--- src/rtl/ones_generator_pkg.sv ---
// rtl/ones_generator_pkg.sv - shared state encoding and count-width helper for ones_generator
package ones_generator_pkg;

    // FSM states, 2-bit encoding
    typedef enum logic [1:0] {
        IDLE  = 2'd0,
        BUILD = 2'd1,
        DONE  = 2'd2
    } state_t;

    // Width needed to hold 0..width inclusive
    function automatic int count_width(input int width);
        return $clog2(width) + 1;
    endfunction

endpackage

--- src/rtl/ones_generator.sv ---
// rtl/ones_generator.sv - bit-serial thermometer-code generator: count N in, word with N low ones out
//
// Ports:
//   clk         clock, all state updates on rising edge
//   resetn      asynchronous active-low reset
//   din_valid   count request valid
//   din_ready   block can accept a count (high only in IDLE)
//   din         requested number of ones, CW bits
//   dout_valid  generated word valid (held until dout_ready)
//   dout_ready  consumer accepts word
//   dout        generated word, DATA_WIDTH bits
//   dout_count  number of ones in dout (saturated count)
//   dout_sat    request exceeded DATA_WIDTH and was clamped
module ones_generator
    import ones_generator_pkg::*;
#(
    parameter  int DATA_WIDTH = 16,
    localparam int CW         = count_width(DATA_WIDTH)
) (
    input  logic                  clk,
    input  logic                  resetn,
    input  logic                  din_valid,
    output logic                  din_ready,
    input  logic [CW-1:0]         din,
    output logic                  dout_valid,
    input  logic                  dout_ready,
    output logic [DATA_WIDTH-1:0] dout,
    output logic [CW-1:0]         dout_count,
    output logic                  dout_sat
);

    localparam logic [CW-1:0] MAX_COUNT = CW'(DATA_WIDTH);

    state_t        state;
    logic [CW-1:0] index;
    logic [CW-1:0] target;

    // Accept is decoded purely from state so it is high as soon as reset asserts
    assign din_ready  = (state == IDLE);
    assign dout_count = target;

    always_ff @(posedge clk or negedge resetn) begin
        if (!resetn) begin
            state      <= IDLE;
            dout       <= '0;
            dout_valid <= 1'b0;
            dout_sat   <= 1'b0;
            index      <= '0;
            target     <= '0;
        end else begin
            case (state)
                IDLE: begin
                    if (din_valid) begin
                        if (din > MAX_COUNT) begin
                            target   <= MAX_COUNT;
                            dout_sat <= 1'b1;
                        end else begin
                            target   <= din;
                            dout_sat <= 1'b0;
                        end
                        dout  <= '0;
                        index <= '0;
                        state <= BUILD;
                    end
                end
                BUILD: begin
                    if (target == '0) begin
                        state      <= DONE;
                        dout_valid <= 1'b1;
                    end else begin
                        // The ones are contiguous from bit 0, so shifting a 1 in at the
                        // bottom sets exactly bit 'index' of the final word each cycle.
                        dout  <= {dout[DATA_WIDTH-2:0], 1'b1};
                        index <= index + CW'(1);
                        if (index + CW'(1) == target) begin
                            state      <= DONE;
                            dout_valid <= 1'b1;
                        end
                    end
                end
                DONE: begin
                    if (dout_ready) begin
                        state      <= IDLE;
                        dout_valid <= 1'b0;
                    end
                end
                default: begin
                    state <= IDLE;
                end
            endcase
        end
    end

endmodule

--- config.mk ---
export PLATFORM = ihp-sg13g2
export DESIGN_NAME = ones_generator
export DESIGN_NICKNAME = d
export VERILOG_FILES = /design/src/rtl/ones_generator_pkg.sv /design/src/rtl/ones_generator.sv
export SDC_FILE = /design/constraint.sdc
export NUM_CORES = 1
export LEC_CHECK = 0
export BUFFER_PORTS_ARGS = -buffer_cell sg13g2_buf_1
export CORE_UTILIZATION = 58
export DETAILED_ROUTE_END_ITERATION = 8
export GPL_TIMING_DRIVEN = 0
export PLACE_DENSITY_LB_ADDON = 0.3
export SLEW_MARGIN = 30
export SYNTH_ARGS = -nofsm -noshare
export SYNTH_HDL_FRONTEND = slang
export SYNTH_SLANG_ARGS = --single-unit
--- constraint.sdc ---
create_clock -name clk -period 2.6 [get_ports clk]
set_input_delay 0.52 -clock clk [delete_from_list [all_inputs] [get_ports clk]]
set_output_delay 0.52 -clock clk [all_outputs]
set_load 0.005 [all_outputs]
Word-level counts from Yosys, hierarchy flattened
Index checks and enable logic that the tools add are counted.
Operators by class
  multiplexer cells: 17
  reduce and logical (&&, ||, !) cells: 8
  add/sub/neg operators: 1
  equality and inequality tests: 7
  $lt $le $gt $ge: 1
Operators by type and width (number)
  2-to-1 mux 16 bit: 2
  one-hot mux 16 bit (2 select lines): 1
  2-to-1 mux 5 bit: 3
  one-hot mux 5 bit (2 select lines): 1
  AND reduction 3 bit: 3
  2-to-1 mux 2 bit: 4
  inequality test 2 bit (second input constant): 3
  one-hot mux 2 bit (3 select lines): 1
  adder 5 x 1 -> 5 bit (second input constant): 1
  equality test 5 bit: 1
  > comparator 5 bit (second input constant): 1
  logical NOT 5 bit: 1
  2-to-1 mux 1 bit: 4
  nonzero test 2 bit: 2
  inequality test 3 bit (second input constant): 1
  equality test 2 x 1 -> 1 bit (second input constant): 1
  equality test 2 bit (second input constant): 1
  logical NOT 2 bit: 1
  one-hot mux 1 bit (2 select lines): 1
  AND reduction 2 bit: 1
Storage, ports and cells
  output and inout bits: 24
  bits in registers: 30
  bits of input ports: 9
  logic and storage cells: 40

Depth between registers and ports, before layout
Gate-level depths: netlist of the first run.
  word-level depth: 5
  depth in mapped cells: 6
  gate-level depth less buffers: 5

Least setup slack after synthesis of the first run
Ideal clock, no wire load.
  kind: input-to-reg
  start: in din_valid
  end: reg dout[0]
  buffers on the path: 2
  library setup time: 0.117 ns
  stages on the path: 4
  required time: 2.483 ns
  setup slack: 1.511 ns
  data arrival time: 0.972 ns
  cell sequence: nand2_1 > buf_2 > buf_1 > a21o_1
Between the ends
  cells in the longest elaborated chain, start to end: 2
RTL lines
  from (decl): line ones_generator.sv:22  | input logic din_valid,
  inequality test 2 bit (no line)
  AND reduction 3 bit (no line)
  to (signal assigned): line ones_generator.sv:73  | dout <= {dout[DATA_WIDTH-2:0], 1'b1};
  to (decl): line ones_generator.sv:27  | output logic [DATA_WIDTH-1:0] dout,
No other way between the ends.
A chain may end at the register's enable or synchronous reset.

Final worst setup path of the first run
  start: reg target[1], in the netlist dout_count[1]
  end: reg dout[14]
Between the ends
  cells in the longest elaborated chain, start to end: 3
RTL lines
  from (decl): line ones_generator.sv:36  | logic [CW-1:0] target;
  from (signal assigned): line ones_generator.sv:58  | target <= din;
  logical NOT 5 bit: line ones_generator.sv:67  | if (target == '0) begin
  inequality test 2 bit (no line)
  AND reduction 3 bit (no line)
No other way between the ends.

==> tab_implementation.tex, run 1 <==
\begin{tabular}{lr}
\hline
Metric & Value \\
\hline
\multicolumn{2}{l}{\textbf{STA}} \\
\quad Tightest hold margin & 301 ps \\
\quad Sum of negative setup slack & 0 ps \\
\quad Final period demand of the worst path & 1480 ps \\
\quad Top achievable clock speed & 674 MHz \\
\quad Share of the clock period used by the worst path & roughly 57\% \\
\quad Setup Viol. Count Final & 0 \\
\quad Setup Skew & roughly 4.6 ps \\
\quad Count of final max-slew check failures & 0 \\
\quad Slew of the pin with the lowest slew margin & roughly 240 ps \\
\quad Remaining max-slew budget at the tightest pin & about nine tenths \\
\quad Hold Fails Final Rpt & 0 \\
\quad Worst setup slack after layout & 1120 ps \\
\quad Unrepaired setup endpoints after global routing & no \\
\quad Pins over their fanout limit & 0 \\
\multicolumn{2}{l}{\textbf{Setup path}} \\
\quad Category of cells accounting for the largest share of critical-path delay & buffers and inverters \\
\quad Worst-path cell chain & or4\_1, o21ai\_1, buf\_4, buf\_1, buf\_8, buf\_1, nand3\_1, o21ai\_1 \\
\quad CP Data Required Time & roughly 2700 ps \\
\quad Number of buffer and inverter stages on the critical path & 4 \\
\quad Internal reg-to-reg setup slack & 1120 ps \\
\quad Crit path max-delay cell type & sg13g2\_or4\_1 \\
\quad CP peak stage delay & $\sim$240 ps \\
\quad Critical path type & reg -> reg \\
\quad Highest fanout seen on the critical path & 8 \\
\quad Startpoint class of the critical path & flip-flop \\
\quad Critical path arrival & $\sim$1600 ps \\
\quad Kind of capture point of the worst setup path & flip-flop \\
\multicolumn{2}{l}{\textbf{Clocking}} \\
\quad Insertion delay to the later sink of the worst-skew pair & between 200 and 250 ps \\
\quad Number of buffers created by CTS & 9 \\
\quad Max Root-Sink Buffers & 2 \\
\quad Root buffer cell & sg13g2\_buf\_2 \\
\quad \# Post-CTS Setup Buffers & 0 \\
\quad Number of hold buffers added after cts & 0 \\
\quad Number of clock sinks & 30 \\
\quad Post-CTS clock slew at the launch and capture registers of the worst setup and hold paths & about 50 ps \\
\quad Number of resized instances in the post-cts repair step & 0 \\
\quad Depth of the CTS H-tree & 3 \\
\quad TritonCTS clock tree & built \\
\multicolumn{2}{l}{\textbf{Floorplanning}} \\
\quad Width of the die & just over 100 um \\
\quad Number of well taps & 0 \\
\quad Core outline area & approximately 0.0043 mm2 \\
\quad Initial Util & between 60\% and 70\% \\
\quad Number of top-level design ports & 33 \\
\quad Die footprint & 0.0105 mm2 \\
\quad Die height & 102 um \\
\quad Std-Cell Rows & 17 \\
\multicolumn{2}{l}{\textbf{Final layout}} \\
\quad Antenna cell count & 0 \\
\quad Share of final-layout standard cells stronger than drive strength 1 & 7.62\% \\
\quad Total Nets Final & about 220 \\
\quad Final core utilization & between 70\% and 80\% \\
\quad Number of non-filler instances in the completed layout & 210 \\
\quad Area growth from synthesis to layout & 15.7\% \\
\quad Post-route design area & $\sim$0.0030 mm2 \\
\multicolumn{2}{l}{\textbf{Power}} \\
\quad PD cells & 539 mW/mm2 \\
\quad Internal Dissipation & 1.15 mW \\
\quad Worst IR drop on VDD & approximately 2.9 mV \\
\quad Total power draw & between 1.5 and 2 mW \\
\quad Reg power frac & approximately 57\% \\
\quad Static leakage & between 90 and 100 nW \\
\quad Fraction of power spent switching nets & 29.7\% \\
\quad Net switching power figure & 0.486 mW \\
\quad Power share of the combinational group & approximately 32\% \\
\quad Part of the total power dissipated in the clock network & about a tenth \\
\multicolumn{2}{l}{\textbf{Routing}} \\
\quad Via Count & $\sim$1.2k \\
\quad Antenna violation net count after detailed routing & 0 \\
\quad Final routed DRC violation total & 0 \\
\quad Iteration-0 DRC count of the detailed router & $\sim$60 \\
\quad Routed via count divided by cell count & 5.81 \\
\quad Number of optimization iterations in the first detailed-route pass & 5 \\
\quad Post-DR wirelength/cell & 22.9 um \\
\quad Metal2 wire length & about 2700 um \\
\quad Metal4 WL post-DR & $\sim$48 um \\
\quad Routed wire length on Metal3 & roughly 2100 um \\
\quad DRT Wirelength & around 4800 um \\
\multicolumn{2}{l}{\textbf{Synthesis}} \\
\quad Synth top area share & between 50 and 60\% \\
\quad Synth Cell Area & $\sim$0.0026 mm2 \\
\quad Seq cells post-synth & 30 \\
\quad Simple-gate share of the synthesized area & a little under a fifth \\
\quad Fraction of the mapped netlist area in compound gates & 14.1\% \\
\quad Synth cell types & 26 \\
\quad Instance count of the mapped netlist & roughly 160 \\
\quad Yosys synthesis warning count & 1 \\
\quad Xor/xnor share of the synthesized area & 2.21\% \\
\quad Fraction of the yosys area taken by sequential cells & 56.1\% \\
\quad Mean cell area of the mapped netlist & between 15 and 20 um2 \\
\quad Synthesized Nets & around 160 \\
\quad Post-synthesis mux area share & 0.692\% \\
\quad Top cell type by total area after synthesis & sg13g2\_dfrbpq\_1 \\
\quad Cell types with the largest area share after synthesis & sg13g2\_dfrbpq\_1 56\%, sg13g2\_o21ai\_1 10\%, sg13g2\_nand3\_1 5.9\%, sg13g2\_inv\_1 3.9\%, sg13g2\_nand2\_1 3.3\% \\
\quad Largest family of logic cells by synthesized area & simple AND/OR/NAND/NOR gates \\
\multicolumn{2}{l}{\textbf{Placement}} \\
\quad Cell count after placement & 199 \\
\quad Instance area after placement & around 0.0029 mm2 \\
\quad Placement-stage worst setup slack & roughly 1100 ps \\
\quad DP Wirelength & 3860 um \\
\quad Port buffer count & 32 \\
\quad Final RePlAce weighted congestion & between 0.5 and 0.6 \\
\multicolumn{2}{l}{\textbf{Run status}} \\
\quad Outcome & finished, final reports clean \\
\multicolumn{2}{l}{\textbf{Global route}} \\
\quad Remaining Overflow, GRT & 0 \\
\quad Wire length of the first global-routing pass & around 8000 um \\
\quad Number of global-route vias before repair & roughly 1.3k \\
\quad Initial antenna violation count & 0 \\
\quad Maximum number of pins on one net before global-route repair & 9 \\
\quad Global router's overall resource usage & slightly below 7\% \\
\multicolumn{2}{l}{\textbf{Flow run}} \\
\quad Max-cap viol count & 0 \\
\multicolumn{2}{l}{\textbf{Min path}} \\
\quad Min-delay worst type & reg -> reg \\
\hline
\end{tabular}
-- layout make-up --
cell class	instances	area, um2
inverters	19	103
repair buffers	44	319
multi-input cells	98	931
flip-flops and latches	30	1470
clock inverters	2	10.9
plain buffers	8	118
clock buffers	9	81.6
fillers	208	1250
-- synthesized netlist by cell type (all sizes together) --
| cell type | instances |
|---|---|
| dfrbpq | 30 |
| o21ai | 30 |
| inv | 19 |
| nand3 | 17 |
| nand2 | 12 |
| buf | 8 |
| nand2b | 6 |
| nor2 | 6 |
| a21o | 4 |
| nor3 | 4 |
| xor2 | 3 |
| a21oi | 2 |
| a221oi | 2 |
| and2 | 2 |
| nor2b | 2 |
| nor4 | 2 |
| and3 | 1 |
| mux2 | 1 |
| nand3b | 1 |
| or2 | 1 |
| or4 | 1 |
| xnor2 | 1 |
-- power groups by stage --
| stage | clock, mW | sequential, mW | combinational [mW] |
|---|---|---|---|
| after detailed placement | 0 | 0.944 | 0.528 |
| after global routing | 0.191 | 0.952 | 0.595 |
| after CTS | 0.173 | 0.936 | 0.532 |
| after global placement | 0 | 0.934 | 0.481 |
| after floorplan | 0 | 0.927 | 0.341 |
| final | 0.172 | 0.935 | 0.528 |
-- layer usage --
layer / track usage (%) / vias to the layer above / share of wire [%]
Metal5: 0 / - / 0
Metal4: 0 / 0 / 1.0
Metal3: 10.5 / 10 / 44
Metal2: 18.3 / 552 / 55
Metal1: - / 658 / -
-- placed cells by master (no fill, tap or decap), types with 2 or more instances in the layout --
master / instances
sg13g2_a21o_1: 4
sg13g2_a21oi_1: 2
sg13g2_a221oi_1: 2
sg13g2_buf_1: 46
sg13g2_buf_2: 11
sg13g2_buf_8: 3
sg13g2_dfrbpq_1: 30
sg13g2_inv_1: 21
sg13g2_nand2_1: 12
sg13g2_nand2b_1: 6
sg13g2_nand3_1: 17
sg13g2_nor2_1: 6
sg13g2_nor2b_1: 2
sg13g2_nor3_1: 4
sg13g2_nor4_1: 2
sg13g2_o21ai_1: 30
sg13g2_xor2_1: 3
-- path summary, 6_finish.rpt --
kind                               start  endpoint  depth (start not counted)
min                             dout[15]  dout[15]                          2
max in group asynchronous         resetn   dout[7]                          4
max reg2reg                dout_count[1]  dout[14]                          8
max                        dout_count[1]  dout[14]                          8
min in group asynchronous         resetn  state[1]                          2
min reg2reg                     dout[15]  dout[15]                          2
-- cells by family after synthesis --
| kind of cell | count (synthesis) |
|---|---|
| AO/OA/AOI/OAI | 38 |
| XOR/XNOR | 4 |
| buffers and inverters | 27 |
| flip-flops | 30 |
| multiplexers | 1 |
| AND/OR/NAND/NOR | 55 |
-- state kept, by name, summed over array words and instances, names as in the netlist --
name and count:
state 2, dout_valid 1, dout 16, dout_count 5, dout_sat 1, index 5
-- worst register-to-register path, stage by stage (launching register included) --
cell and delay [ps]:
sg13g2_dfrbpq_1 230, sg13g2_or4_1 240, sg13g2_o21ai_1 100, sg13g2_buf_4 120
sg13g2_buf_1 180, sg13g2_buf_8 130, sg13g2_buf_1 170, sg13g2_nand3_1 130
sg13g2_o21ai_1 60
Power figures use the tool's default switching activity.
==> run 2: changes to the inputs <==
--- a/config.mk
+++ b/config.mk
@@ -6,7 +6,7 @@
 export NUM_CORES = 1
 export LEC_CHECK = 0
 export BUFFER_PORTS_ARGS = -buffer_cell sg13g2_buf_1
-export CORE_UTILIZATION = 58
+export CORE_UTILIZATION = 54
 export DETAILED_ROUTE_END_ITERATION = 8
 export GPL_TIMING_DRIVEN = 0
 export PLACE_DENSITY_LB_ADDON = 0.3
==> constraint.sdc (replaced) <==
create_clock -name clk -period 1.43 [get_ports clk]
set_input_delay 0.286 -clock clk [delete_from_list [all_inputs] [get_ports clk]]
set_output_delay 0.286 -clock clk [all_outputs]
set_load 0.005 [all_outputs]
==> run 2 against run 1 <==
  * Design area unchanged
  * Maximum frequency is 14% higher
  * Worst hold slack lost 59 ps
  * Power up 82%
  * Sequential power increased by 82%
  * Critical path depth stayed put
  * Routed wire length is 1.8% lower
  * Non-clock buffer count is 1 lower
  * Register-to-register slack got worse by 980 ps
  * Clock skew is 1.1 ps higher
  * Largest power group unchanged
  * Largest cell class unchanged
==> tab_implementation.tex, run 2 (synthesized netlist as in run 1, its figures left out) <==
\begin{tabular}{lr}
\hline
Metric & Value \\
\hline
\multicolumn{2}{l}{\textbf{Run status}} \\
\quad Outcome & finished, final reports clean (unchanged) \\
\multicolumn{2}{l}{\textbf{STA}} \\
\quad Count of final max-slew check failures & 0 (unchanged) \\
\quad Share of the clock period used by the worst path & 90.6\% (was 57.1\%) \\
\quad Sum of negative setup slack & 0 ps (unchanged) \\
\quad Remaining max-slew budget at the tightest pin & 90.6\% (was 90.3\%) \\
\quad Setup Viol. Count Final & 0 (unchanged) \\
\quad Hold Fails Final Rpt & 0 (unchanged) \\
\quad Unrepaired setup endpoints after global routing & no (unchanged) \\
\quad Final period demand of the worst path & 1300 ps (was 1480 ps) \\
\quad Setup Skew & 5.68 ps (was 4.62 ps) \\
\quad Slew of the pin with the lowest slew margin & 235 ps (was 242 ps) \\
\quad Tightest hold margin & 242 ps (was 301 ps) \\
\quad Top achievable clock speed & 771 MHz (was 674 MHz) \\
\quad Pins over their fanout limit & 0 (unchanged) \\
\multicolumn{2}{l}{\textbf{Power}} \\
\quad Static leakage & 118 nW (was 93.3 nW) \\
\quad Worst IR drop on VDD & 11.0 mV (was 2.94 mV) \\
\quad PD cells & 983 mW/mm2 (was 539 mW/mm2) \\
\quad Total power draw & 2.98 mW (was 1.63 mW) \\
\multicolumn{2}{l}{\textbf{Clocking}} \\
\quad Post-CTS clock slew at the launch and capture registers of the worst setup and hold paths & 50 ps (about the same) \\
\quad TritonCTS clock tree & built (unchanged) \\
\quad Number of clock sinks & 30 (unchanged) \\
\quad Insertion delay to the later sink of the worst-skew pair & 230 ps (was 220 ps) \\
\quad Max Root-Sink Buffers & 2 (unchanged) \\
\quad Root buffer cell & sg13g2\_buf\_2 (unchanged) \\
\quad Depth of the CTS H-tree & 3 (unchanged) \\
\quad Number of buffers created by CTS & 9 (unchanged) \\
\multicolumn{2}{l}{\textbf{Routing}} \\
\quad DRT Wirelength & 4720 um (was 4800 um) \\
\quad Number of optimization iterations in the first detailed-route pass & 5 (unchanged) \\
\quad Post-DR wirelength/cell & 22.6 um (was 22.9 um) \\
\quad Via Count & 1,241 (was 1,220) \\
\quad Iteration-0 DRC count of the detailed router & 65 (was 61) \\
\quad Antenna violation net count after detailed routing & 0 (unchanged) \\
\quad Final routed DRC violation total & 0 (unchanged) \\
\quad Routed via count divided by cell count & 5.94 (was 5.81) \\
\multicolumn{2}{l}{\textbf{Global route}} \\
\quad Wire length of the first global-routing pass & 7820 um (was 8040 um) \\
\quad Maximum number of pins on one net before global-route repair & 9 (unchanged) \\
\quad Remaining Overflow, GRT & 0 (unchanged) \\
\quad Initial antenna violation count & 0 (unchanged) \\
\quad Global router's overall resource usage & 6.58\% (was 6.92\%) \\
\quad Number of global-route vias before repair & 1,302 (was 1,328) \\
\multicolumn{2}{l}{\textbf{Min path}} \\
\quad Min-delay worst type & in -> reg (was reg -> reg) \\
\quad Number of stages on the worst hold path & 3 (was 2) \\
\multicolumn{2}{l}{\textbf{Floorplanning}} \\
\quad Number of well taps & 0 (unchanged) \\
\quad Number of top-level design ports & 33 (unchanged) \\
\quad Die height & 105 um (was 102 um) \\
\quad Initial Util & 55.7\% (was 61.2\%) \\
\quad Width of the die & 105 um (was 102 um) \\
\quad Die footprint & 0.0110 mm2 (was 0.0105 mm2) \\
\quad Core outline area & 0.00470 mm2 (was 0.00429 mm2) \\
\quad Std-Cell Rows & 18 (was 17) \\
\multicolumn{2}{l}{\textbf{Placement}} \\
\quad Final RePlAce weighted congestion & 0.548 (was 0.522) \\
\quad Cell count after placement & 198 (was 199) \\
\quad DP Wirelength & 3720 um (was 3860 um) \\
\quad Port buffer count & 32 (unchanged) \\
\multicolumn{2}{l}{\textbf{Final layout}} \\
\quad Fillers & 247 (was 208) \\
\quad Share of final-layout standard cells stronger than drive strength 1 & 9.57\% (was 7.62\%) \\
\quad Most common library cell in the layout ignoring fill and taps & sg13g2\_buf\_1 (unchanged) \\
\quad Largest register by flop count & dout (unchanged) \\
\quad Total Nets Final & 218 (was 219) \\
\quad Flip-flop count of the largest register, all copies and words added & 16 (unchanged) \\
\quad Commonest cells after routing, fill and taps aside & 42 x sg13g2\_buf\_1, 30 x sg13g2\_o21ai\_1, 29 x sg13g2\_dfrbpq\_1, 21 x sg13g2\_inv\_1, 17 x sg13g2\_nand3\_1 (was 46 x sg13g2\_buf\_1, 30 x sg13g2\_o21ai\_1, 30 x sg13g2\_dfrbpq\_1, 21 x sg13g2\_inv\_1, 17 x sg13g2\_nand3\_1) \\
\quad Area growth from synthesis to layout & 15.7\% (unchanged) \\
\quad Number of non-filler instances in the completed layout & 209 (was 210) \\
\quad Antenna cell count & 0 (unchanged) \\
\multicolumn{2}{l}{\textbf{Setup path}} \\
\quad Worst-path cell chain & or4\_1, o21ai\_1, buf\_4, buf\_2, buf\_8, buf\_2, nand3\_1, o21ai\_1 (was or4\_1, o21ai\_1, buf\_4, buf\_1, buf\_8, buf\_1, nand3\_1, o21ai\_1) \\
\quad Highest fanout seen on the critical path & 8 (unchanged) \\
\quad Kind of capture point of the worst setup path & flip-flop (unchanged) \\
\quad Critical path type & reg -> reg (unchanged) \\
\quad Depth of the most critical reg-to-reg path & 8 (unchanged) \\
\quad CP Data Required Time & 1520 ps (was 2690 ps) \\
\quad Startpoint class of the critical path & flip-flop (unchanged) \\
\quad CP peak stage delay & 230 ps (was 240 ps) \\
\quad Crit path max-delay cell type & sg13g2\_or4\_1 (unchanged) \\
\quad Internal reg-to-reg setup slack & 130 ps (was 1120 ps) \\
\quad Critical path arrival & 1390 ps (was 1570 ps) \\
\multicolumn{2}{l}{\textbf{Flow run}} \\
\quad Max-cap viol count & 0 (unchanged) \\
\hline
\end{tabular}
run 2: path summary, 6_finish.rpt:
kind | from | end
worst max-delay path | dout_count[2] | dout[1]
worst min-delay path | din[0] | dout_count[0]
worst max register to register | dout_count[2] | dout[1]
worst min register to register | dout_sat | dout_sat
max in group asynchronous | resetn | dout[3]
min in group asynchronous | resetn | index[2]
run 2: through the flow:
| stage | worst slack [ps] | cell area [um2] | utilization [%] |
|---|---|---|---|
| finish | 134 | 3030 | 64.5 |
| global route | 19.4 | 3030 | 64.5 |
| CTS | 60.0 | 3030 | 64.4 |
| global placement | 217 | 2850 | 60.7 |
| detailed placement | 0.0669 | 2930 | 62.4 |
| floorplan | 403 | 2620 | - |
run 2: layout make-up:
cell class	instances	area [um2]	share of cell area [%]
Sequential cell	30	1470	48.5
Clock inverter	2	10.9	0.359
Buffer	8	118	3.89
Timing Repair Buffer	43	318	10.5
Clock buffer	9	81.6	2.69
Inverter	19	103	3.41
Multi-Input combinational cell	98	931	30.7
run 2: critical path: cells and delay by family, from the launching register on:
family	cells	cell delay, ps
AO/OA/AOI/OAI	2	150
buffers and inverters	4	470
AND/OR/NAND/NOR	2	330
flip-flops	1	210
run 2: layer usage:
metal | GRT usage, % | wire length (um)
Metal2 | 16.7 | 2420
Metal3 | 10.2 | 2130
Metal4 | 0.316 | 171
Metal5 | 0 | 4
run 2: power by group:
group	switching [mW]	internal, mW	total, mW
Combinational	0.526	0.443	0.969
Sequential	0.165	1.53	1.70
Clock	0.187	0.127	0.314
run 2: timing repair:
action                     CTS  global route
hold buffers                 0             0
setup endpoints to repair   12            12
setup buffers                0             0
gates resized for setup      1             3
==> run 3: changes to the inputs <==
--- a/config.mk
+++ b/config.mk
@@ -6,7 +6,9 @@
 export NUM_CORES = 1
 export LEC_CHECK = 0
 export BUFFER_PORTS_ARGS = -buffer_cell sg13g2_buf_1
-export CORE_UTILIZATION = 54
+export CELL_PAD_IN_SITES_DETAIL_PLACEMENT = 2
+export CELL_PAD_IN_SITES_GLOBAL_PLACEMENT = 2
+export CORE_UTILIZATION = 35
 export DETAILED_ROUTE_END_ITERATION = 8
 export GPL_TIMING_DRIVEN = 0
 export PLACE_DENSITY_LB_ADDON = 0.3
==> run 3 against run 2 <==
  * Critical path depth decreased by 1
  * Core utilization down 21 points
  * First-iteration DRC count shrank 26%
  * Routed wire length increased by 24%
  * Die area is 35% higher
  * Worst hold slack gained 16 ps
  * Sequential cell count unchanged
  * Design area rose by 2.0%
  * Register-to-register slack worse by 20 ps
  * Maximum frequency decreased by 1.9%
  * Critical path type unchanged
  * Power rose by 6.6%
==> tab_implementation.tex, run 3 (synthesized netlist as in run 1, its figures left out) <==
\begin{tabular}{lr}
\hline
Metric & Value \\
\hline
\multicolumn{2}{l}{\textbf{Clocking}} \\
\quad TritonCTS clock tree & built (unchanged) \\
\quad Number of hold buffers added after cts & 0 (unchanged) \\
\quad Max Root-Sink Buffers & 2 (unchanged) \\
\quad Post-CTS clock slew at the launch and capture registers of the worst setup and hold paths & 40 ps (was 50 ps) \\
\quad Number of buffers created by CTS & 9 (unchanged) \\
\quad \# Post-CTS Setup Buffers & 0 (unchanged) \\
\quad Root buffer cell & sg13g2\_buf\_4 (was sg13g2\_buf\_2) \\
\quad Number of clock sinks & 30 (unchanged) \\
\quad Number of resized instances in the post-cts repair step & 2 (was 1) \\
\quad Depth of the CTS H-tree & 3 (unchanged) \\
\quad Insertion delay to the later sink of the worst-skew pair & 220 ps (was 230 ps) \\
\multicolumn{2}{l}{\textbf{Global route}} \\
\quad Wire length of the first global-routing pass & 9270 um (was 7820 um) \\
\quad Number of global-route vias before repair & 1,381 (was 1,302) \\
\quad Initial antenna violation count & 0 (unchanged) \\
\quad Remaining Overflow, GRT & 0 (unchanged) \\
\quad Global router's overall resource usage & 5.83\% (was 6.58\%) \\
\quad Maximum number of pins on one net before global-route repair & 9 (unchanged) \\
\multicolumn{2}{l}{\textbf{Min path}} \\
\quad Min-delay worst type & in -> reg (unchanged) \\
\multicolumn{2}{l}{\textbf{Placement}} \\
\quad Placement-stage worst setup slack & -87.4 ps (was 0.0669 ps) \\
\quad Final RePlAce weighted congestion & 0.525 (was 0.548) \\
\quad Port buffer count & 32 (unchanged) \\
\quad DP Wirelength & 4620 um (was 3720 um) \\
\quad Cell count after placement & 198 (unchanged) \\
\multicolumn{2}{l}{\textbf{Setup path}} \\
\quad Highest fanout seen on the critical path & 8 (unchanged) \\
\quad Critical path type & reg -> reg (unchanged) \\
\quad Critical path arrival & 1410 ps (was 1390 ps) \\
\quad Startpoint class of the critical path & flip-flop (unchanged) \\
\quad Kind of capture point of the worst setup path & flip-flop (unchanged) \\
\quad CP Data Required Time & 1520 ps (about the same) \\
\multicolumn{2}{l}{\textbf{STA}} \\
\quad Setup Skew & 2.62 ps (was 5.68 ps) \\
\quad Share of the clock period used by the worst path & 92.4\% (was 90.6\%) \\
\quad Count of final max-slew check failures & 0 (unchanged) \\
\quad Hold Fails Final Rpt & 0 (unchanged) \\
\quad Final period demand of the worst path & 1320 ps (was 1300 ps) \\
\quad Pins over their fanout limit & 0 (unchanged) \\
\quad Sum of negative setup slack & 0 ps (unchanged) \\
\quad Top achievable clock speed & 757 MHz (was 771 MHz) \\
\quad Setup Viol. Count Final & 0 (unchanged) \\
\quad Slew of the pin with the lowest slew margin & 243 ps (was 235 ps) \\
\quad Worst setup slack after layout & 109 ps (was 134 ps) \\
\quad Remaining max-slew budget at the tightest pin & 90.3\% (was 90.6\%) \\
\multicolumn{2}{l}{\textbf{Floorplanning}} \\
\quad Initial Util & 36.7\% (was 55.7\%) \\
\quad Die height & 122 um (was 105 um) \\
\quad Number of top-level design ports & 33 (unchanged) \\
\quad Number of well taps & 0 (unchanged) \\
\quad Std-Cell Rows & 22 (was 18) \\
\quad Die footprint & 0.0148 mm2 (was 0.0110 mm2) \\
\quad Width of the die & 122 um (was 105 um) \\
\quad Core outline area & 0.00715 mm2 (was 0.00470 mm2) \\
\multicolumn{2}{l}{\textbf{Final layout}} \\
\quad Total Nets Final & 218 (unchanged) \\
\quad Commonest cells after routing, fill and taps aside & 42 x sg13g2\_buf\_1, 30 x sg13g2\_o21ai\_1, 29 x sg13g2\_dfrbpq\_1, 21 x sg13g2\_inv\_1, 17 x sg13g2\_nand3\_1 (unchanged) \\
\quad Fillers & 485 (was 247) \\
\quad Flip-flop count of the largest register, all copies and words added & 16 (unchanged) \\
\quad Largest register by flop count & dout (unchanged) \\
\quad Most common library cell in the layout ignoring fill and taps & sg13g2\_buf\_1 (unchanged) \\
\quad Final core utilization & 43.3\% (was 64.5\%) \\
\quad Antenna cell count & 0 (unchanged) \\
\quad Area growth from synthesis to layout & 18.0\% (was 15.7\%) \\
\quad Number of non-filler instances in the completed layout & 209 (unchanged) \\
\quad Share of final-layout standard cells stronger than drive strength 1 & 9.57\% (unchanged) \\
\multicolumn{2}{l}{\textbf{Routing}} \\
\quad DRT Wirelength & 5860 um (was 4720 um) \\
\quad Antenna violation net count after detailed routing & 0 (unchanged) \\
\quad Post-DR wirelength/cell & 28.0 um (was 22.6 um) \\
\quad Number of optimization iterations in the first detailed-route pass & 4 (was 5) \\
\quad Iteration-0 DRC count of the detailed router & 48 (was 65) \\
\quad Final routed DRC violation total & 0 (unchanged) \\
\quad Via Count & 1,245 (was 1,241) \\
\quad Routed via count divided by cell count & 5.96 (was 5.94) \\
\multicolumn{2}{l}{\textbf{Power}} \\
\quad PD cells & 1030 mW/mm2 (was 983 mW/mm2) \\
\quad Static leakage & 262 nW (was 118 nW) \\
\quad Worst IR drop on VDD & 6.86 mV (was 11.0 mV) \\
\multicolumn{2}{l}{\textbf{Run status}} \\
\quad Outcome & finished, final reports clean (unchanged) \\
\multicolumn{2}{l}{\textbf{Flow run}} \\
\quad Max-cap viol count & 0 (unchanged) \\
\hline
\end{tabular}
[run 3: changes by cell type in the layout (fill, tap and decap cells not counted)]
| cell | before | now |
|---|---|---|
| sg13g2_buf_4 | 1 | 12 |
| sg13g2_buf_2 | 14 | 3 |
[run 3: worst paths after layout]
path	slack, ps	startpoint	endpoint	depth (start not counted)
setup / recovery	110	dout_count[2]	dout[11]	7
hold / removal	260	din[0]	dout_count[0]	3
setup reg to reg	110	dout_count[2]	dout[11]	7
hold reg to reg	290	dout_sat	dout_sat	2
max in group asynchronous	550	resetn	dout[7]	3
min in group asynchronous	290	resetn	index[1]	1
[run 3: metrics by stage]
| stage | hold WS (ps) | total power, mW | cell area [um2] |
|---|---|---|---|
| after floorplan | 270 | 2.31 | 2620 |
| after global placement | 277 | 2.61 | 2850 |
| after detailed placement | 281 | 2.73 | 2930 |
| after CTS | 244 | 3.19 | 3080 |
| after global routing | 252 | 3.39 | 3090 |
| final | 258 | 3.18 | 3090 |
[run 3: report_power, final]
part           switching (mW)  internal (mW)
Sequential              0.172           1.54
Combinational           0.565          0.461
Clock                   0.210          0.234
[run 3: layout make-up]
cell class,instances,area [um2],share of cell area [%]
Multi-Input combinational cell,98,931,30.1
Timing Repair Buffer,43,328,10.6
Clock inverter,2,10.9,0.352
Clock buffer,9,131,4.22
Sequential cell,30,1470,47.6
Inverter,19,103,3.34
Buffer,8,118,3.81
[run 3: metal layers]
metal / vias up / routed length [um] / global-route usage, %
Metal1: 654 / - / -
Metal2: 585 / 3290 / 14.8
Metal3: 6 / 2540 / 9.15
Metal4: 0 / 24 / 0
Metal5: - / 0 / 0
[run 3: worst max-delay path: stages (launching register included)]
cell	delay (ps)
sg13g2_dfrbpq_1	210
sg13g2_or4_1	240
sg13g2_o21ai_1	110
sg13g2_buf_4	120
sg13g2_buf_4	120
sg13g2_buf_2	100
sg13g2_buf_1	190
sg13g2_o21ai_1	100
